This run uses the ASAP7 PDK with modified .lib files. The gates' delay, capacitance and power values were changed, so the results differ from those of the original ASAP7. The other PDK files (.lef, .gds, wire RC) are unchanged.

### config.mk
export PLATFORM = asap7
export DESIGN_NAME = pwm_decoder_flat
export DESIGN_NICKNAME = d
export VERILOG_FILES = /design/src/rtl/pwm_decoder_if.sv /design/src/rtl/pwm_decoder.sv /design/src/flat_wrapper.sv
export SDC_FILE = /design/constraint.sdc
export NUM_CORES = 1
export LEC_CHECK = 0
export BUFFER_PORTS_ARGS = -buffer_cell BUFx4_ASAP7_75t_R
export CAP_MARGIN = 10
export CORE_ASPECT_RATIO = 1.4
export CORE_MARGIN = 2.5
export CORE_UTILIZATION = 45
export CORNER = TC
export DETAILED_ROUTE_END_ITERATION = 10
export SYNTH_ARGS = -nofsm -noshare
export SYNTH_HDL_FRONTEND = slang
export SYNTH_SLANG_ARGS = --single-unit
export TC_NLDM_LIB_FILES = /design/modified/asap7sc7p5t_AO_RVT_TT_nldm_211120.lib /design/modified/asap7sc7p5t_INVBUF_RVT_TT_nldm_220122.lib /design/modified/asap7sc7p5t_OA_RVT_TT_nldm_211120.lib /design/modified/asap7sc7p5t_SIMPLE_RVT_TT_nldm_211120.lib /design/modified/asap7sc7p5t_SEQ_RVT_TT_nldm_220123.lib
### constraint.sdc
# times in ps, capacitances in fF
create_clock -name clk -period 490 [get_ports clk]
set_input_delay 98 -clock clk [delete_from_list [all_inputs] [get_ports clk]]
set_output_delay 98 -clock clk [all_outputs]
set_load 10 [all_outputs]
### src/rtl/pwm_decoder_if.sv
// Signal bundle between a PWM source and pwm_decoder: waveform/direction in, measurement results out.
interface pwm_decoder_if #(
  parameter int CNT_W = 21
);
  logic             pwm_in;
  logic [1:0]       dir_in;
  logic [CNT_W-1:0] period;
  logic [CNT_W-1:0] high_time;
  logic [3:0]       code;
  logic             valid;
  logic             stuck;
  logic             dir_err;

  modport master (
    output pwm_in, dir_in,
    input  period, high_time, code, valid, stuck, dir_err
  );

  modport slave (
    input  pwm_in, dir_in,
    output period, high_time, code, valid, stuck, dir_err
  );
endinterface

### src/rtl/pwm_decoder.sv
// PWM period/high-time decoder with duty quantization and stuck-input detection.
// Optional 4-sample glitch filter enabled by defining PWM_DECODER_GLITCH_FILTER_EN.
module pwm_decoder #(
  parameter int CNT_W   = 21,
  parameter int STEP    = 500000,
  parameter int TIMEOUT = 2097151
) (
  input  logic        clk,
  input  logic        res,
  pwm_decoder_if.slave bus
);

  typedef enum logic [1:0] {
    IDLE  = 2'd0,
    HIGH  = 2'd1,
    LOW   = 2'd2,
    STUCK = 2'd3
  } state_t;

  localparam int               QW      = CNT_W + 2;
  localparam logic [CNT_W-1:0] CNT_MAX = {CNT_W{1'b1}};
  localparam logic [CNT_W-1:0] CNT_ONE = CNT_W'(1);
  localparam logic [CNT_W-1:0] CNT_ZRO = {CNT_W{1'b0}};
  localparam logic [CNT_W-1:0] TO_LAST = CNT_W'(TIMEOUT - 1);
  localparam logic [QW-1:0]    THR_1   = QW'(STEP);
  localparam logic [QW-1:0]    THR_3   = QW'(3 * STEP);
  localparam logic [QW-1:0]    THR_5   = QW'(5 * STEP);
  localparam logic [QW-1:0]    THR_7   = QW'(7 * STEP);

  function automatic logic [CNT_W-1:0] sat_inc(input logic [CNT_W-1:0] v);
    sat_inc = (v == CNT_MAX) ? v : v + CNT_ONE;
  endfunction

  // Compare 2*h against odd multiples of STEP so half-step thresholds stay exact.
  function automatic logic [2:0] quantize(input logic [CNT_W-1:0] h);
    logic [QW-1:0] h2;
    h2 = {1'b0, h, 1'b0};
    if (h2 < THR_1)      quantize = 3'b000;
    else if (h2 < THR_3) quantize = 3'b001;
    else if (h2 < THR_5) quantize = 3'b010;
    else if (h2 < THR_7) quantize = 3'b100;
    else                 quantize = 3'b111;
  endfunction

  logic             pwm_s1_q, pwm_s2_q, level_q;
  logic [1:0]       dir_s1_q, dir_s2_q;
  logic             level_s, rise_s, fall_s, timeout_s;
  state_t           state_q, state_d;
  logic [CNT_W-1:0] period_cnt_q, period_cnt_d, high_cnt_q, high_cnt_d, to_cnt_q, to_cnt_d;
  logic [CNT_W-1:0] period_q, period_d, high_time_q, high_time_d;
  logic [3:0]       code_q, code_d;
  logic             valid_q, valid_d, stuck_q, stuck_d, dir_err_q, dir_err_d;

  always_ff @(posedge clk or posedge res) begin
    if (res) begin
      pwm_s1_q <= 1'b0;
      pwm_s2_q <= 1'b0;
      dir_s1_q <= 2'b00;
      dir_s2_q <= 2'b00;
      level_q  <= 1'b0;
    end else begin
      pwm_s1_q <= bus.pwm_in;
      pwm_s2_q <= pwm_s1_q;
      dir_s1_q <= bus.dir_in;
      dir_s2_q <= dir_s1_q;
      level_q  <= level_s;
    end
  end

`ifdef PWM_DECODER_GLITCH_FILTER_EN
  logic [2:0] hist_q;

  always_ff @(posedge clk or posedge res) begin
    if (res) begin
      hist_q <= 3'b000;
    end else begin
      hist_q <= {hist_q[1:0], pwm_s2_q};
    end
  end

  // The current sample plus the three before it must agree before the level moves.
  always_comb begin
    level_s = level_q;
    if (hist_q == {3{pwm_s2_q}}) begin
      level_s = pwm_s2_q;
    end else begin
      level_s = level_q;
    end
  end
`else
  always_comb begin
    level_s = pwm_s2_q;
  end
`endif

  assign rise_s    = level_s & ~level_q;
  assign fall_s    = ~level_s & level_q;
  assign timeout_s = (state_q != STUCK) && !rise_s && (to_cnt_q == TO_LAST);

  always_ff @(posedge clk or posedge res) begin
    if (res) begin
      state_q      <= IDLE;
      period_cnt_q <= CNT_ZRO;
      high_cnt_q   <= CNT_ZRO;
      to_cnt_q     <= CNT_ZRO;
      period_q     <= CNT_ZRO;
      high_time_q  <= CNT_ZRO;
      code_q       <= 4'b0000;
      valid_q      <= 1'b0;
      stuck_q      <= 1'b0;
      dir_err_q    <= 1'b0;
    end else begin
      state_q      <= state_d;
      period_cnt_q <= period_cnt_d;
      high_cnt_q   <= high_cnt_d;
      to_cnt_q     <= to_cnt_d;
      period_q     <= period_d;
      high_time_q  <= high_time_d;
      code_q       <= code_d;
      valid_q      <= valid_d;
      stuck_q      <= stuck_d;
      dir_err_q    <= dir_err_d;
    end
  end

  always_comb begin
    state_d      = state_q;
    period_cnt_d = period_cnt_q;
    high_cnt_d   = high_cnt_q;
    to_cnt_d     = rise_s ? CNT_ZRO : sat_inc(to_cnt_q);
    period_d     = period_q;
    high_time_d  = high_time_q;
    code_d       = code_q;
    valid_d      = 1'b0;
    stuck_d      = stuck_q;
    dir_err_d    = (dir_s2_q[0] == dir_s2_q[1]);

    if (timeout_s) begin
      state_d     = STUCK;
      valid_d     = 1'b1;
      stuck_d     = 1'b1;
      period_d    = CNT_ZRO;
      high_time_d = level_s ? CNT_MAX : CNT_ZRO;
      code_d      = {dir_s2_q[0], {3{level_s}}};
    end else begin
      case (state_q)
        IDLE: begin
          if (rise_s) begin
            state_d      = HIGH;
            period_cnt_d = CNT_ONE;
            high_cnt_d   = CNT_ONE;
          end else begin
            state_d = IDLE;
          end
        end
        HIGH: begin
          // The falling-edge cycle is already low, so it counts toward the period only.
          if (fall_s) begin
            state_d      = LOW;
            period_cnt_d = sat_inc(period_cnt_q);
          end else begin
            period_cnt_d = sat_inc(period_cnt_q);
            high_cnt_d   = sat_inc(high_cnt_q);
          end
        end
        LOW: begin
          if (rise_s) begin
            state_d      = HIGH;
            valid_d      = 1'b1;
            period_d     = period_cnt_q;
            high_time_d  = high_cnt_q;
            code_d       = {dir_s2_q[0], quantize(high_cnt_q)};
            period_cnt_d = CNT_ONE;
            high_cnt_d   = CNT_ONE;
          end else begin
            period_cnt_d = sat_inc(period_cnt_q);
          end
        end
        STUCK: begin
          if (rise_s) begin
            state_d      = HIGH;
            stuck_d      = 1'b0;
            period_cnt_d = CNT_ONE;
            high_cnt_d   = CNT_ONE;
          end else begin
            state_d = STUCK;
          end
        end
        default: begin
          state_d = IDLE;
        end
      endcase
    end
  end

  assign bus.period    = period_q;
  assign bus.high_time = high_time_q;
  assign bus.code      = code_q;
  assign bus.valid     = valid_q;
  assign bus.stuck     = stuck_q;
  assign bus.dir_err   = dir_err_q;

endmodule
### src/flat_wrapper.sv
// flat-port wrapper written by rule: the top's interface ports become plain ports
module pwm_decoder_flat 
#(
  parameter int CNT_W   = 21,
  parameter int STEP    = 500000,
  parameter int TIMEOUT = 2097151
)
  (clk, res, bus_pwm_in, bus_dir_in, bus_period, bus_high_time, bus_code, bus_valid, bus_stuck, bus_dir_err);
  pwm_decoder_if #(.CNT_W(CNT_W)) bus_i ();
  input  logic clk;
  input  logic res;
  input wire logic [$bits(bus_i.pwm_in)-1:0] bus_pwm_in;
  input wire logic [$bits(bus_i.dir_in)-1:0] bus_dir_in;
  output wire logic [$bits(bus_i.period)-1:0] bus_period;
  output wire logic [$bits(bus_i.high_time)-1:0] bus_high_time;
  output wire logic [$bits(bus_i.code)-1:0] bus_code;
  output wire logic [$bits(bus_i.valid)-1:0] bus_valid;
  output wire logic [$bits(bus_i.stuck)-1:0] bus_stuck;
  output wire logic [$bits(bus_i.dir_err)-1:0] bus_dir_err;
  assign bus_i.pwm_in = bus_pwm_in;
  assign bus_i.dir_in = bus_dir_in;
  assign bus_period = bus_i.period;
  assign bus_high_time = bus_i.high_time;
  assign bus_code = bus_i.code;
  assign bus_valid = bus_i.valid;
  assign bus_stuck = bus_i.stuck;
  assign bus_dir_err = bus_i.dir_err;
  pwm_decoder #(.CNT_W(CNT_W), .STEP(STEP), .TIMEOUT(TIMEOUT)) u_core (.clk(clk), .res(res), .bus(bus_i));
endmodule
### asap7_excerpts/config.mk
# From asap7/config.mk (excerpt)
# The design's config.mk overrides what is set with ?=.
export DONT_USE_CELLS          = *x1p*_ASAP7* *xp*_ASAP7*
export DONT_USE_CELLS          += SDF* ICG*
export MIN_ROUTING_LAYER       ?= M2
export MIN_CLK_ROUTING_LAYER   ?= M4
export MAX_ROUTING_LAYER       ?= M7
### asap7_excerpts/tech.lef
# From asap7/lef/asap7_tech_1x_201209.lef (excerpt)
LAYER M1
  TYPE ROUTING ;
  DIRECTION VERTICAL ;
  PITCH 0.036 ;
  WIDTH 0.018 ;
END M1
LAYER M2
  TYPE ROUTING ;
  DIRECTION HORIZONTAL ;
  WIDTH 0.018 ;
  PITCH 0.045 0.036 ;
END M2
LAYER M3
  TYPE ROUTING ;
  DIRECTION VERTICAL ;
  PITCH 0.036 ;
  WIDTH 0.018 ;
END M3
LAYER M4
  TYPE ROUTING ;
  DIRECTION HORIZONTAL ;
  PITCH 0.048 ;
  WIDTH 0.024 ;
END M4
LAYER M5
  TYPE ROUTING ;
  DIRECTION VERTICAL ;
  PITCH 0.048 ;
  WIDTH 0.024 ;
END M5
LAYER M6
  TYPE ROUTING ;
  DIRECTION HORIZONTAL ;
  PITCH 0.064 ;
  WIDTH 0.032 ;
END M6
LAYER M7
  TYPE ROUTING ;
  DIRECTION VERTICAL ;
  PITCH 0.064 ;
  WIDTH 0.032 ;
  TYPE ROUTING ;
  DIRECTION VERTICAL ;
END M7
# From asap7/lef/asap7sc7p5t_28_R_1x_220121a.lef (excerpt)
SITE asap7sc7p5t
  CLASS CORE ;
  SIZE 0.054 BY 0.270 ;
END asap7sc7p5t
### asap7_excerpts/setRC.tcl
# From asap7/setRC.tcl (excerpt)
# kohm/um and fF/um, for estimates until the routed wires are extracted.
set_layer_rc -layer M2 -resistance 4.62311E-02 -capacitance 1.84542E-01
set_layer_rc -layer M3 -resistance 3.63251E-02 -capacitance 1.53955E-01
set_layer_rc -layer M4 -resistance 2.03083E-02 -capacitance 1.89434E-01
set_layer_rc -layer M5 -resistance 1.93005E-02 -capacitance 1.71593E-01
set_layer_rc -layer M6 -resistance 1.18619E-02 -capacitance 1.76146E-01
set_layer_rc -layer M7 -resistance 1.25311E-02 -capacitance 1.47030E-01
set_wire_rc -signal -resistance 3.23151E-02 -capacitance 1.73323E-01
set_wire_rc -clock -resistance 5.13971E-02 -capacitance 1.44549E-01
### asap7_excerpts/modified/cells.lib
/* modified .lib: these are not the original PDK's values */
/* Excerpt of the modified library that the flow read. Cells: for some kinds of gate, the type with
   the most instances after synthesis of the first run. It also covers part of the worst setup path
   after layout of the first run. Some of that path's arcs have their delay table, with only the
   index points near the path's slews and loads. Of an arc's conditions, only those that set its
   delay on the path are kept. Further tables are examples, with their first few index points only.
   All files have the units and conditions of the first. Other cells, attributes and tables are
   omitted. */
/* /design/modified/asap7sc7p5t_AO_RVT_TT_nldm_211120.lib (modified) */
library (asap7sc7p5t_AO_RVT_TT_nldm_211120) {
  delay_model : table_lookup;
  capacitive_load_unit (1,ff);
  leakage_power_unit : "1pW";
  time_unit : "1ps";
  voltage_unit : "1V";
  nom_voltage : 0.7;
  lu_table_template (delay_template_7x7_x1) {
    variable_1 : input_net_transition;
    variable_2 : total_output_net_capacitance;
  }
  power_lut_template (power_template_7x7_x1) {
    variable_1 : input_transition_time;
    variable_2 : total_output_net_capacitance;
  }
  cell (AO21x1_ASAP7_75t_R) {
    area : 0.08748;
    leakage_power () {
      value : 126.186;
    }
    pin (Y) {
      direction : output;
      function : "(A1 * A2) + (B)";
      internal_power () {
        related_pin : "B";
        when : "(!A1 * !A2)";
        rise_power (power_template_7x7_x1) {
          index_1 ("5, 10, 20");
          index_2 ("0.72, 1.44, 2.88");
          values ( \
            "0.0889434, 0.0925109, 0.0954316", \
            "0.0852826, 0.0886486, 0.0916766", \
            "0.0816957, 0.0845325, 0.0883538" \
          );
        }
      }
    }
    pin (A1) {
      direction : input;
      capacitance : 0.639429;
      rise_capacitance : 0.639429;
      fall_capacitance : 0.629601;
    }
    pin (A2) {
      direction : input;
      capacitance : 0.655523;
      rise_capacitance : 0.655523;
      fall_capacitance : 0.655051;
    }
    pin (B) {
      direction : input;
      capacitance : 0.656348;
      rise_capacitance : 0.649186;
      fall_capacitance : 0.656348;
    }
  }
  cell (AOI211x1_ASAP7_75t_R) {
    area : 0.17496;
    pin (Y) {
      direction : output;
      function : "(!A1 * !B * !C) + (!A2 * !B * !C)";
      timing () {
        related_pin : "C";
        timing_sense : negative_unate;
        timing_type : combinational;
        when : "(!A1 * A2 * !B)";
        cell_fall (delay_template_7x7_x1) {
          index_1 ("40, 80, 160");
          index_2 ("1.44, 2.88, 5.76");
          values ( \
            "27.1998, 35.9226, 49.5839", \
            "36.1683, 48.2938, 66.4808", \
            "48.5078, 65.1194, 90.3563" \
          );
        }
      }
    }
    pin (A1) {
      direction : input;
      capacitance : 0.944555;
      rise_capacitance : 0.935365;
      fall_capacitance : 0.944555;
    }
    pin (A2) {
      direction : input;
      capacitance : 1.04082;
      rise_capacitance : 1.02267;
      fall_capacitance : 1.04082;
    }
    pin (B) {
      direction : input;
      capacitance : 1.01277;
      rise_capacitance : 0.997007;
      fall_capacitance : 1.01277;
    }
    pin (C) {
      direction : input;
      capacitance : 1.10882;
      rise_capacitance : 1.10882;
      fall_capacitance : 1.10804;
    }
  }
}
/* /design/modified/asap7sc7p5t_INVBUF_RVT_TT_nldm_220122.lib (modified) */
library (asap7sc7p5t_INVBUF_RVT_TT_nldm_211120) {
  lu_table_template (delay_template_7x7_x1) {
    variable_1 : input_net_transition;
    variable_2 : total_output_net_capacitance;
  }
  cell (BUFx2_ASAP7_75t_R) {
    area : 0.0729;
    leakage_power () {
      value : 159.618;
    }
    pin (Y) {
      direction : output;
      function : "A";
    }
    pin (A) {
      direction : input;
      capacitance : 0.496879;
      rise_capacitance : 0.496879;
      fall_capacitance : 0.496834;
    }
  }
  cell (BUFx3_ASAP7_75t_R) {
    area : 0.08748;
    pin (Y) {
      direction : output;
      function : "A";
      timing () {
        related_pin : "A";
        timing_sense : positive_unate;
        timing_type : combinational;
        cell_fall (delay_template_7x7_x1) {
          index_1 ("80, 160");
          index_2 ("11.52, 23.04");
          values ( \
            "41.2621, 51.6674", \
            "51.6537, 62.2225" \
          );
        }
      }
    }
    pin (A) {
      direction : input;
      capacitance : 0.585519;
      rise_capacitance : 0.585519;
      fall_capacitance : 0.585496;
    }
  }
  cell (INVx1_ASAP7_75t_R) {
    area : 0.04374;
    leakage_power () {
      value : 83.9004;
    }
    pin (Y) {
      direction : output;
      function : "!A";
      timing () {
        related_pin : "A";
        timing_sense : negative_unate;
        timing_type : combinational;
        cell_rise (delay_template_7x7_x1) {
          index_1 ("5, 10, 20");
          index_2 ("0.72, 1.44");
          values ( \
            "7.45972, 10.6286", \
            "9.39531, 12.5452", \
            "12.5207, 16.4901" \
          );
        }
      }
    }
    pin (A) {
      direction : input;
      capacitance : 0.725316;
      rise_capacitance : 0.725316;
      fall_capacitance : 0.724987;
    }
  }
}
/* /design/modified/asap7sc7p5t_OA_RVT_TT_nldm_211120.lib (modified) */
library (asap7sc7p5t_OA_RVT_TT_nldm_211120) {
  lu_table_template (delay_template_7x7_x1) {
    variable_1 : input_net_transition;
    variable_2 : total_output_net_capacitance;
  }
  cell (OA211x2_ASAP7_75t_R) {
    area : 0.11664;
    leakage_power () {
      value : 160.03;
    }
    pin (Y) {
      direction : output;
      function : "(A1 * B * C) + (A2 * B * C)";
    }
    pin (A1) {
      direction : input;
      capacitance : 0.536901;
      rise_capacitance : 0.531435;
      fall_capacitance : 0.536901;
    }
    pin (A2) {
      direction : input;
      capacitance : 0.568599;
      rise_capacitance : 0.568316;
      fall_capacitance : 0.568599;
    }
    pin (B) {
      direction : input;
      capacitance : 0.433193;
      rise_capacitance : 0.433193;
      fall_capacitance : 0.426304;
    }
    pin (C) {
      direction : input;
      capacitance : 0.444899;
      rise_capacitance : 0.444899;
      fall_capacitance : 0.435442;
    }
  }
  cell (OAI22x1_ASAP7_75t_R) {
    area : 0.1458;
    pin (Y) {
      direction : output;
      function : "(!A1 * !A2) + (!B1 * !B2)";
      timing () {
        related_pin : "A2";
        timing_sense : negative_unate;
        timing_type : combinational;
        when : "(!A1 * B1 * !B2)";
        cell_rise (delay_template_7x7_x1) {
          index_1 ("20, 40");
          index_2 ("0.72, 1.44, 2.88");
          values ( \
            "17.9145, 21.7605, 28.8543", \
            "22.9849, 28.2098, 36.8351" \
          );
        }
      }
    }
    pin (A1) {
      direction : input;
      capacitance : 1.1773;
      rise_capacitance : 1.15964;
      fall_capacitance : 1.1773;
    }
    pin (A2) {
      direction : input;
      capacitance : 1.32902;
      rise_capacitance : 1.32902;
      fall_capacitance : 1.32692;
    }
    pin (B1) {
      direction : input;
      capacitance : 1.07662;
      rise_capacitance : 1.07478;
      fall_capacitance : 1.07662;
    }
    pin (B2) {
      direction : input;
      capacitance : 1.23397;
      rise_capacitance : 1.23397;
      fall_capacitance : 1.21693;
    }
  }
}
/* /design/modified/asap7sc7p5t_SIMPLE_RVT_TT_nldm_211120.lib (modified) */
library (asap7sc7p5t_SIMPLE_RVT_TT_nldm_211120) {
  lu_table_template (delay_template_7x7_x1) {
    variable_1 : input_net_transition;
    variable_2 : total_output_net_capacitance;
  }
  power_lut_template (power_template_7x7_x1) {
    variable_1 : input_transition_time;
    variable_2 : total_output_net_capacitance;
  }
  cell (AND3x1_ASAP7_75t_R) {
    area : 0.08748;
    leakage_power () {
      value : 142.072;
    }
    pin (Y) {
      direction : output;
      function : "(A * B * C)";
    }
    pin (A) {
      direction : input;
      capacitance : 0.707706;
      rise_capacitance : 0.706922;
      fall_capacitance : 0.707706;
    }
    pin (B) {
      direction : input;
      capacitance : 0.663618;
      rise_capacitance : 0.663618;
      fall_capacitance : 0.649321;
    }
    pin (C) {
      direction : input;
      capacitance : 0.662748;
      rise_capacitance : 0.662748;
      fall_capacitance : 0.647132;
    }
  }
  cell (AND5x1_ASAP7_75t_R) {
    area : 0.11664;
    pin (Y) {
      direction : output;
      function : "(A * B * C * D * E)";
      timing () {
        related_pin : "D";
        timing_sense : positive_unate;
        timing_type : combinational;
        cell_rise (delay_template_7x7_x1) {
          index_1 ("20, 40");
          index_2 ("5.76, 11.52");
          values ( \
            "64.934, 89.1814", \
            "68.1036, 92.348" \
          );
        }
      }
    }
    pin (A) {
      direction : input;
      capacitance : 0.618545;
      rise_capacitance : 0.616252;
      fall_capacitance : 0.618545;
    }
    pin (B) {
      direction : input;
      capacitance : 0.561194;
      rise_capacitance : 0.561194;
      fall_capacitance : 0.548376;
    }
    pin (C) {
      direction : input;
      capacitance : 0.560081;
      rise_capacitance : 0.560081;
      fall_capacitance : 0.545863;
    }
    pin (D) {
      direction : input;
      capacitance : 0.561808;
      rise_capacitance : 0.561808;
      fall_capacitance : 0.54632;
    }
    pin (E) {
      direction : input;
      capacitance : 0.606029;
      rise_capacitance : 0.606029;
      fall_capacitance : 0.589338;
    }
  }
  cell (MAJx2_ASAP7_75t_R) {
    area : 0.13122;
    leakage_power () {
      value : 228.104;
    }
    pin (Y) {
      direction : output;
      function : "(A * B) + (A * C) + (B * C)";
      timing () {
        related_pin : "A";
        timing_sense : positive_unate;
        timing_type : combinational;
        cell_rise (delay_template_7x7_x1) {
          index_1 ("5, 10, 20");
          index_2 ("1.44, 2.88, 5.76");
          values ( \
            "21.1523, 24.9057, 31.2787", \
            "22.5922, 26.3381, 32.7108", \
            "25.7495, 29.4808, 35.8528" \
          );
        }
      }
    }
    pin (A) {
      direction : input;
      capacitance : 0.507975;
      rise_capacitance : 0.507666;
      fall_capacitance : 0.507975;
    }
    pin (B) {
      direction : input;
      capacitance : 0.958553;
      rise_capacitance : 0.950955;
      fall_capacitance : 0.958553;
    }
    pin (C) {
      direction : input;
      capacitance : 0.815159;
      rise_capacitance : 0.815159;
      fall_capacitance : 0.814451;
    }
  }
  cell (NAND2x1_ASAP7_75t_R) {
    area : 0.08748;
    leakage_power () {
      value : 154.188;
    }
    pin (Y) {
      direction : output;
      function : "(!A) + (!B)";
      timing () {
        related_pin : "A";
        timing_sense : negative_unate;
        timing_type : combinational;
        cell_rise (delay_template_7x7_x1) {
          index_1 ("5, 10");
          index_2 ("0.72, 1.44, 2.88");
          values ( \
            "10.1696, 13.0745, 18.7403", \
            "11.8506, 14.8509, 20.4979" \
          );
        }
      }
      internal_power () {
        related_pin : "B";
        rise_power (power_template_7x7_x1) {
          index_1 ("5, 10, 20");
          index_2 ("0.72, 1.44");
          values ( \
            "0.172567, 0.179431", \
            "0.165778, 0.171156", \
            "0.159062, 0.163154" \
          );
        }
      }
    }
    pin (A) {
      direction : input;
      capacitance : 0.821852;
      rise_capacitance : 0.821852;
      fall_capacitance : 0.791796;
    }
    pin (B) {
      direction : input;
      capacitance : 0.821975;
      rise_capacitance : 0.82074;
      fall_capacitance : 0.821975;
    }
  }
  cell (NOR2x1_ASAP7_75t_R) {
    area : 0.08748;
    leakage_power () {
      value : 112.426;
    }
    pin (Y) {
      direction : output;
      function : "(!A * !B)";
    }
    pin (A) {
      direction : input;
      capacitance : 1.05143;
      rise_capacitance : 1.01193;
      fall_capacitance : 1.05143;
    }
    pin (B) {
      direction : input;
      capacitance : 1.06804;
      rise_capacitance : 1.06804;
      fall_capacitance : 1.06545;
    }
  }
  cell (NOR3x1_ASAP7_75t_R) {
    area : 0.16038;
    pin (Y) {
      direction : output;
      function : "(!A * !B * !C)";
      timing () {
        related_pin : "C";
        timing_sense : negative_unate;
        timing_type : combinational;
        cell_rise (delay_template_7x7_x1) {
          index_1 ("40, 80");
          index_2 ("1.44, 2.88, 5.76");
          values ( \
            "18.4673, 23.6965, 33.3677", \
            "22.1653, 28.2718, 39.1059" \
          );
        }
      }
    }
    pin (A) {
      direction : input;
      capacitance : 1.38163;
      rise_capacitance : 1.38163;
      fall_capacitance : 1.3784;
    }
    pin (B) {
      direction : input;
      capacitance : 1.34212;
      rise_capacitance : 1.28832;
      fall_capacitance : 1.34212;
    }
    pin (C) {
      direction : input;
      capacitance : 1.29696;
      rise_capacitance : 1.23748;
      fall_capacitance : 1.29696;
    }
  }
  cell (OR3x1_ASAP7_75t_R) {
    area : 0.08748;
    leakage_power () {
      value : 156.083;
    }
    pin (Y) {
      direction : output;
      function : "(A) + (B) + (C)";
    }
    pin (A) {
      direction : input;
      capacitance : 0.591509;
      rise_capacitance : 0.591509;
      fall_capacitance : 0.589412;
    }
    pin (B) {
      direction : input;
      capacitance : 0.553062;
      rise_capacitance : 0.541743;
      fall_capacitance : 0.553062;
    }
    pin (C) {
      direction : input;
      capacitance : 0.553348;
      rise_capacitance : 0.540973;
      fall_capacitance : 0.553348;
    }
  }
  cell (OR5x1_ASAP7_75t_R) {
    area : 0.11664;
    pin (Y) {
      direction : output;
      function : "(A) + (B) + (C) + (D) + (E)";
      timing () {
        related_pin : "A";
        timing_sense : positive_unate;
        timing_type : combinational;
        cell_fall (delay_template_7x7_x1) {
          index_1 ("40, 80, 160");
          index_2 ("2.88, 5.76");
          values ( \
            "61.7741, 74.8982", \
            "72.0592, 85.2069", \
            "86.6036, 99.7953" \
          );
        }
      }
    }
    pin (A) {
      direction : input;
      capacitance : 0.516661;
      rise_capacitance : 0.516661;
      fall_capacitance : 0.515297;
    }
    pin (B) {
      direction : input;
      capacitance : 0.469667;
      rise_capacitance : 0.458156;
      fall_capacitance : 0.469667;
    }
    pin (C) {
      direction : input;
      capacitance : 0.468006;
      rise_capacitance : 0.456165;
      fall_capacitance : 0.468006;
    }
    pin (D) {
      direction : input;
      capacitance : 0.468636;
      rise_capacitance : 0.457041;
      fall_capacitance : 0.468636;
    }
    pin (E) {
      direction : input;
      capacitance : 0.505944;
      rise_capacitance : 0.493509;
      fall_capacitance : 0.505944;
    }
  }
  cell (TIEHIx1_ASAP7_75t_R) {
    area : 0.04374;
    leakage_power () {
      value : 1.25387;
    }
    pin (H) {
      direction : output;
      function : "1";
    }
  }
  cell (XOR2x2_ASAP7_75t_R) {
    area : 0.16038;
    leakage_power () {
      value : 421.159;
    }
    pin (Y) {
      direction : output;
      function : "(A * !B) + (!A * B)";
      timing () {
        related_pin : "A";
        timing_sense : positive_unate;
        timing_type : combinational;
        when : "!B";
        cell_rise (delay_template_7x7_x1) {
          index_1 ("5, 10");
          index_2 ("1.44, 2.88");
          values ( \
            "20.8296, 24.3622", \
            "21.9204, 25.4506" \
          );
        }
      }
    }
    pin (A) {
      direction : input;
      capacitance : 0.874795;
      rise_capacitance : 0.79719;
      fall_capacitance : 0.874795;
    }
    pin (B) {
      direction : input;
      capacitance : 0.923429;
      rise_capacitance : 0.923429;
      fall_capacitance : 0.91612;
    }
  }
}
/* /design/modified/asap7sc7p5t_SEQ_RVT_TT_nldm_220123.lib (modified) */
library (asap7sc7p5t_SEQ_RVT_TT_nldm_220123) {
  lu_table_template (delay_template_7x7) {
    variable_1 : input_net_transition;
    variable_2 : total_output_net_capacitance;
  }
  power_lut_template (passive_power_template_7x1) {
    variable_1 : input_transition_time;
  }
  cell (DFFASRHQNx1_ASAP7_75t_R) {
    area : 0.37908;
    leakage_power () {
      value : 326.067;
    }
    pin (QN) {
      direction : output;
      function : "IQN";
      timing () {
        related_pin : "CLK";
        timing_sense : non_unate;
        timing_type : rising_edge;
        cell_fall (delay_template_7x7) {
          index_1 ("10, 20");
          index_2 ("2.88, 5.76");
          values ( \
            "79.2872, 94.7307", \
            "83.1521, 98.5984" \
          );
        }
      }
    }
    pin (CLK) {
      direction : input;
      capacitance : 0.425867;
      rise_capacitance : 0.425867;
      fall_capacitance : 0.424208;
      internal_power () {
        when : "(!D * !RESETN * !SETN * !QN)";
        rise_power (passive_power_template_7x1) {
          index_1 ("5, 10");
          values ( \
            "0.218951, 0.216569" \
          );
        }
      }
    }
    pin (D) {
      direction : input;
      capacitance : 0.516745;
      rise_capacitance : 0.516745;
      fall_capacitance : 0.514055;
    }
    pin (RESETN) {
      direction : input;
      capacitance : 0.680607;
      rise_capacitance : 0.680607;
      fall_capacitance : 0.678338;
    }
    pin (SETN) {
      direction : input;
      capacitance : 0.993094;
      rise_capacitance : 0.991061;
      fall_capacitance : 0.993094;
    }
    ff (IQN,IQNN) {
      clear : "!SETN";
      clocked_on : "CLK";
      next_state : "!D";
      preset : "!RESETN";
    }
  }
}
(results with the modified .lib)
======== Use of the excerpt's cells after synthesis of the first run ========
cells by type
  cell                           number  area of all instances (µm²)
  DFFASRHQNx1                    121     45.869
  INVx1                          88      3.849
  AO21x1                         53      4.636
  NAND2x1                        50      4.374
  BUFx2                          40      2.916
  OR3x1                          37      3.237
  OA211x2                        36      4.199
  AND3x1                         29      2.537
  NOR2x1                         19      1.662
  OAI22x1                        12      1.750
  OR5x1                          10      1.166
  NOR3x1                         8       1.283
  XOR2x2                         6       0.962
  BUFx3                          6       0.525
  AND5x1                         3       0.350
  AOI211x1                       2       0.350
  MAJx2                          1       0.131
  TIEHIx1                        1       0.044
  types not in the excerpt (21)  137     14.872
  total                          659     94.712

======== Cell delays on the worst setup path of the routed design of the first run ========
With extracted wires. A load is pins plus wire; the timer also models wire resistance, so a delay can differ from the table's value at that load.
launch
  path kind ............................... register to register
  clock arrival at the launching flip-flop .. 65.6 ps
arcs
  cell         arc      edge in and out  input wire delay (ps)  slew at the input (ps)  fanout  load capacitance (fF)  arc delay (ps)
  DFFASRHQNx1  CLK->QN  rise->fall       0.0                    11.6                    5       4.26                   87.2
  OR5x1        A->Y     fall->fall       0.2                    56.2                    6       5.11                   76.0
  NOR3x1       C->Y     fall->rise       0.4                    53.2                    3       2.10                   22.2
  AND5x1       D->Y     rise->rise       0.2                    30.6                    4       4.28                   60.1
  AOI211x1     C->Y     rise->fall       0.8                    49.9                    7       5.00                   49.6
  BUFx3        A->Y     fall->fall       0.5                    102.3                   15      15.20                  45.5
  OA21x2       B->Y     fall->fall       5.0                    39.3                    2       2.97                   38.3
  OAI22x1      A2->Y    fall->rise       0.2                    20.8                    1       0.98                   19.5
at the end point
  arrival ................................. 471.2 ps
  required time ........................... 524.0 ps
  slack ................................... 52.8 ps

(results with the modified .lib)
==> results of run 1 <==
==> through the flow <==
stage          hold WS (ps)  instances  utilization [%]
6_report              34.84        970            55.42
5_1_grt               30.29        970            55.42
3_3_place_gp          54.99        938            52.93
4_1_cts               32.55        970            55.42
3_5_place_dp          56.16        938            52.93
2_1_floorplan         54.48        779                -
==> metal layers <==
layer / GRT usage, % / vias up / wire (µm)
M2: 12.74 / 3791 / 714
M3: 14.96 / 288 / 1133
M6: 0 / 0 / 0
M4: 2.254 / 48 / 153
M5: 1.664 / 0 / 42
M7: 0 / - / 0
M1: - / 2474 / -
==> power groups by stage <==
stage | sequential, mW | combinational [mW] | clock [mW]
after floorplan | 0.282 | 0.351 | 0
after global placement | 0.285 | 0.450 | 0
after detailed placement | 0.286 | 0.453 | 0
after CTS | 0.283 | 0.455 | 0.288
after global routing | 0.287 | 0.471 | 0.297
final | 0.283 | 0.450 | 0.284
==> registers in the layout, indices dropped and copies added, names as in the netlist, 4 cells and up <==
register and cells:
u_core.to_cnt_q 21, u_core.bus.period 21, u_core.bus.high_time 21, u_core.period_cnt_q 21
u_core.bus.code 4, u_core.high_cnt_q 21
==> placed cells by master, fill, tap and decap left out, types with 9 or more instances in the layout <==
cell / netlist / final
AND2x2: 20 / 20
AND3x1: 29 / 29
AO21x1: 53 / 53
AOI21x1: 11 / 11
BUFx10: 0 / 16
BUFx3: 6 / 26
BUFx4: 0 / 54
DFFASRHQNx1: 121 / 121
INVx1: 88 / 87
INVx2: 1 / 9
NAND2x1: 50 / 50
NOR2x1: 19 / 19
OA211x2: 36 / 36
OA21x2: 30 / 30
OAI21x1: 21 / 21
OAI22x1: 12 / 12
OR2x2: 16 / 16
OR3x1: 37 / 37
OR4x1: 11 / 11
OR5x1: 10 / 10
TIEHIx1: 1 / 121
==> final cells by class <==
| class | count | share of cell area [%] |
|---|---|---|
| clock inverters | 10 | 0.5666 |
| tie cells | 121 | 4.675 |
| inverters | 89 | 3.477 |
| multi-input cells | 402 | 36.61 |
| well taps | 124 | 3.194 |
| clock buffers | 22 | 3.915 |
| repair buffers | 81 | 7.044 |
| flip-flops and latches | 121 | 40.52 |
==> cell families after synthesis <==
group	after synthesis	synth area share [%]
other cells	1	0.04618
compound gates	177	20.63
xor+xnor	10	1.693
fa+ha+maj	1	0.1385
simple gates	214	21.31
buf+inv	135	7.759
flops	121	48.43
==> how the worst min path moves through the flow <==
stage,to,slack [ps]
floorplan,u_core.dir_s2_q[0],54
global placement,u_core.dir_s2_q[0],55
detailed placement,u_core.dir_s2_q[1],56
CTS,u_core.pwm_s1_q,33
global route,u_core.pwm_s1_q,30
finish,u_core.pwm_s1_q,35
==> synthesized netlist by cell type (all sizes together) <==
library cell	instances
AO211	2
AO21	53
OR4	13
NOR2	19
OAI22	12
OA211	36
AOI211	2
AND5	3
AO221	1
TIEHI	1
OR3	39
OA21	30
AND3	30
MAJ	1
BUF	46
DFFASRHQN	121
OAI21	21
NAND3	1
NOR3	8
INV	89
XOR2	6
AO22	2
AO32	3
NAND2	51
AND4	3
OR5	10
AOI22	3
AND2	21
OR2	16
AOI21	11
XNOR2	4
OA33	1
==> worst max-delay path, delay by kind of cell (launching register included) <==
kind | cells | cell delay [ps]
AOI/OAI and AO/OA | 3 | 107
buffers and inverters | 1 | 46
and+or+nand+nor | 3 | 158
DFF | 1 | 87
==> results.yml, run 1 <==
status:
  run_status: "finished clean"
die:
  die_h_um: 22.17
  die-width_um: 17.26
  num_rows: 62
  dieArea_um2: 382.6
  start_util_pct: 46.36
  io_pins: 54
  coreArea_um2: 204.3
hold_path:
  hold_depth: 1
  hp-class: "in -> reg"
  min-delay-start: "bus_pwm_in"
power_and_ir_drop:
  p_comb_share_pct: 44.3
  design_power_total_mw: 1.017
  clkPwrFrac_pct: 27.9
  p_leak_nw: 103.7
  swShare_pct: 45.98
  powerDensity_mw_per_mm2: 8984
  intPower_mw: 0.5493
  p_switching_mw: 0.4677
  ir_worst_vdd_v: 0.004763
  pwr-share-seq_pct: 27.8
worst_setup_path:
  cp-end-kind: "flop"
  crit_type: "reg -> reg"
  start_kind: "flop"
  path_cells: "OR5x1, NOR3x1, AND5x1, AOI211x1, BUFx3, OA21x2, OAI22x1"
  crit_slowest_cell: "DFFASRHQNx1"
  arrival_ps: 471
  reg2regPathDepth: 7
  endpoint: "u_core.high_cnt_q[16]"
  worstReg2RegStart: "u_core.to_cnt_q[1]"
  crit_required_ps: 524
  crit_path_start: "u_core.to_cnt_q[1]"
  max_stage_delay_ps: 87
  critPathMaxFanout: 15
  regToRegEndpoint: "u_core.high_cnt_q[16]"
  rrSetupSlack_ps: 53
finish:
  stdcell_area_um2: 113.2
  drive_above_1_share_pct: 28.13
  nets: 838
  nFillCells: 1116
  area_delta_synth_final_pct: 19.54
  diodes: 0
  regArea_um2: 45.87
  multi_input_area_um2: 41.45
detailed_routing:
  vias_per_cell: 6.805
  routed_wl_um: 2043
  vias: 6601
  drtAntennaViolNets: 0
  drc_errors: 0
  dr.pass1.iters: 3
  wl_per_cell_um: 2.106
  drt-initial-drc-count: 166
yosys:
  synthCells: 659
  synth_top_cell_area_share_pct: 48.43
  synth_seq_cells: 121
  yosysWarnings: 1
  syn_area_um2: 94.71
  synth_cell_types: 39
  yosysSeqAreaShare_pct: 48.43
  synth_area_leaders: "DFFASRHQNx1, AO21x1, NAND2x1, OA211x2, INVx1"
  synth.avg_cell_area_um2: 0.1437
  synth_top_area_cell: "DFFASRHQNx1"
cts:
  clockRootBuffer: "BUFx4"
  clockBufferDepth: 2
  htreeDepth: 4
  cts_resized: 0
  cts_buffers: 17
  clk_latency_ps: 66
  hold_buffers: 0
  cts_sinks: 121
  cts_setup_buffers: 0
  cts_tree: "done"
  clk_pin_slew_ps: 12
placement:
  gp_congestion: 0.5434
  port_buffers: 53
  pre_cts_ws_ps: 63.68
  post-dp-hpwl_um: 1481
  place_area_um2: 108.1
sta:
  layout_min_cycle_time_ps: 437.2
  finalHoldViolations: 0
  rsz0062_at_grt: "false"
  max_slew_margin_pct: 34.85
  post-route-period-util_pct: 89.22
  worst_pin_slew_ps: 208.5
  worst_slack_ps: 52.80
  worst_clock_skew_ps: 3.848
  finalSetupViolations: 0
  setup_tns_ps: 0
  slew_viol_final: 0
  timing.fmax_mhz: 2287
global_routing:
  grt_pass1_wl_um: 3230
  grt_pass1_vias: 6241
  grt_max_degree: 62
  overflow: 0
  track_usage_pct: 6.561
run:
  maxCapViolations: 0
No activity file was read; power rests on OpenSTA's default activity.
==> inputs of run 2 (changes only) <==
CELL_PAD_IN_SITES_DETAIL_PLACEMENT = 1   (was unset)
CELL_PAD_IN_SITES_GLOBAL_PLACEMENT = 1   (was unset)
CTS_CLUSTER_DIAMETER = 40   (was unset)
PLACE_DENSITY_LB_ADDON = 0.1   (was unset)
(results with the modified .lib)
==> run 2 against run 1 <==
- non-clock buffer count down 11
- sequential cell count unchanged
- fmax up 1.3%
- setup slack better by 5.5 ps
- critical path depth down 1
- wire length up 4.3%
- total power down 1.1%
- utilization down 0.54 points
- first-iteration DRC count down 10%
- final cell count down 1.2%
- global-route usage up 0.26 points
==> results.yml, run 2 (synthesis gave the netlist of run 1 again) <==
worst_setup_path:
  worstReg2RegStart: "u_core.to_cnt_q[1]"
  crit_required_ps: 531
  rrSetupSlack_ps: 58
  critPathMaxFanout: 12
  arrival_ps: 473
  regToRegEndpoint: "u_core.period_cnt_q[5]"
  crit_type: "reg -> reg"
  cp-end-kind: "flop"
  reg2regPathDepth: 6
  start_kind: "flop"
sta:
  max_slew_margin_pct: 33.22
  timing.fmax_mhz: 2316
  worst_clock_skew_ps: 6.152
  rsz0062_at_grt: "false"
  finalSetupViolations: 0
  slew_viol_final: 0
  layout_min_cycle_time_ps: 431.7
  hold_ws_ps: 34.08
  finalHoldViolations: 0
  post-route-period-util_pct: 88.10
  worst_pin_slew_ps: 213.7
  setup_tns_ps: 0
finish:
  nFillCells: 1400
  diodes: 0
  nets: 827
  drive_above_1_share_pct: 27.10
  area_delta_synth_final_pct: 18.38
  stdcell_area_um2: 112.1
  final_cell_mix: "DFFASRHQNx1, TIEHIx1, INVx1, BUFx4, AO21x1"
detailed_routing:
  wl_per_cell_um: 2.223
  dr.pass1.iters: 4
  top_layer: "M5"
  wl_m2_um: 709
  vias_per_cell: 6.897
  dr_wl_m4_um: 134
  m3_length_um: 1250
  drt-initial-drc-count: 149
  drtAntennaViolNets: 0
  routed_wl_um: 2130
  vias: 6607
  drc_errors: 0
power_and_ir_drop:
  p_leak_nw: 101.0
  pwr-share-seq_pct: 28.5
  p_comb_share_pct: 44.2
  swShare_pct: 45.64
  ir_worst_vdd_v: 0.005126
  clkPwrFrac_pct: 27.4
  p_switching_mw: 0.4592
  design_power_total_mw: 1.006
  powerDensity_mw_per_mm2: 8974
  intPower_mw: 0.5469
placement:
  gp_congestion: 0.5328
  place_area_um2: 107.2
  post-dp-hpwl_um: 1564
  port_buffers: 53
die:
  start_util_pct: 46.36
  die_h_um: 22.17
  die-width_um: 17.26
  dieArea_um2: 382.6
  num_rows: 62
  io_pins: 54
  coreArea_um2: 204.3
global_routing:
  grt_max_degree: 62
  track_usage_pct: 6.823
  overflow: 0
  grt_pass1_wl_um: 3381
  grt_pass1_vias: 6568
cts:
  cts_tree: "done"
  clk_latency_ps: 68
  clockBufferDepth: 2
  cts_sinks: 121
  hold_buffers: 0
  cts_buffers: 17
  cts_resized: 0
  htreeDepth: 4
  clk_pin_slew_ps: 11
  cts_setup_buffers: 0
  clockRootBuffer: "BUFx4"
hold_path:
  hold_depth: 1
  hold_end: "u_core.dir_s1_q[1]"
  min-delay-start: "bus_dir_in[1]"
  hp-class: "in -> reg"
status:
  run_status: "finished clean"
run:
  maxCapViolations: 0
[run 2: cell count changes in the layout (fill, tap and decap cells not counted), sizes merged]
cell	previous run	this run
BUF	103	94
INV	99	96
[run 2: area by class of cell]
class,count,area (µm²),area share [%]
clock buffer,24,4.534,4.044
multi-input combinational,402,41.45,36.97
tap,124,3.616,3.225
sequential,121,45.87,40.91
clock inverter,7,0.4082,0.3641
tie,121,5.293,4.720
inverter,89,3.937,3.511
timing repair buffer,70,7.013,6.255
[run 2: power by group through the flow]
stage / Clock (mW) / Combinational [mW] / Sequential [mW]
2_1_floorplan: 0 / 0.351 / 0.282
3_3_place_gp: 0 / 0.444 / 0.288
3_5_place_dp: 0 / 0.448 / 0.290
4_1_cts: 0.279 / 0.450 / 0.287
5_1_grt: 0.289 / 0.464 / 0.291
6_report: 0.275 / 0.444 / 0.287
[run 2: worst max path at each step]
stage,start,end,cells after the start
after global placement,u_core.to_cnt_q[1],u_core.period_cnt_q[5],6
after floorplan,res,u_core.bus.code[0],1
after CTS,u_core.to_cnt_q[1],u_core.period_cnt_q[5],6
after global routing,u_core.to_cnt_q[1],u_core.period_cnt_q[12],6
after detailed placement,u_core.to_cnt_q[1],u_core.period_cnt_q[5],6
final,u_core.to_cnt_q[1],u_core.period_cnt_q[5],6
[run 2: stage by stage]
step | utilization, % | std cells | setup slack, ps
final | 54.88 | 958 | 58.31
after CTS | 54.88 | 958 | 58.63
after detailed placement | 52.46 | 927 | 53.99
after floorplan | - | 779 | 73.84
after global routing | 54.88 | 958 | 47.17
after global placement | 52.46 | 927 | 65.22
[run 2: worst max-delay path, cell delays in order, from the launching register on]
cell	delay, ps
DFFASRHQNx1	86
OR5x1	77
OR3x2	58
OA33x2	54
NAND2x1	58
OR3x1	37
AO32x1	35
[run 2: routing by layer]
layer	GRT usage [%]	vias up
M1	-	2451
M2	12.32	3851
M3	16.45	255
M4	2.498	50
M5	1.432	0
M6	0	0
M7	0	-
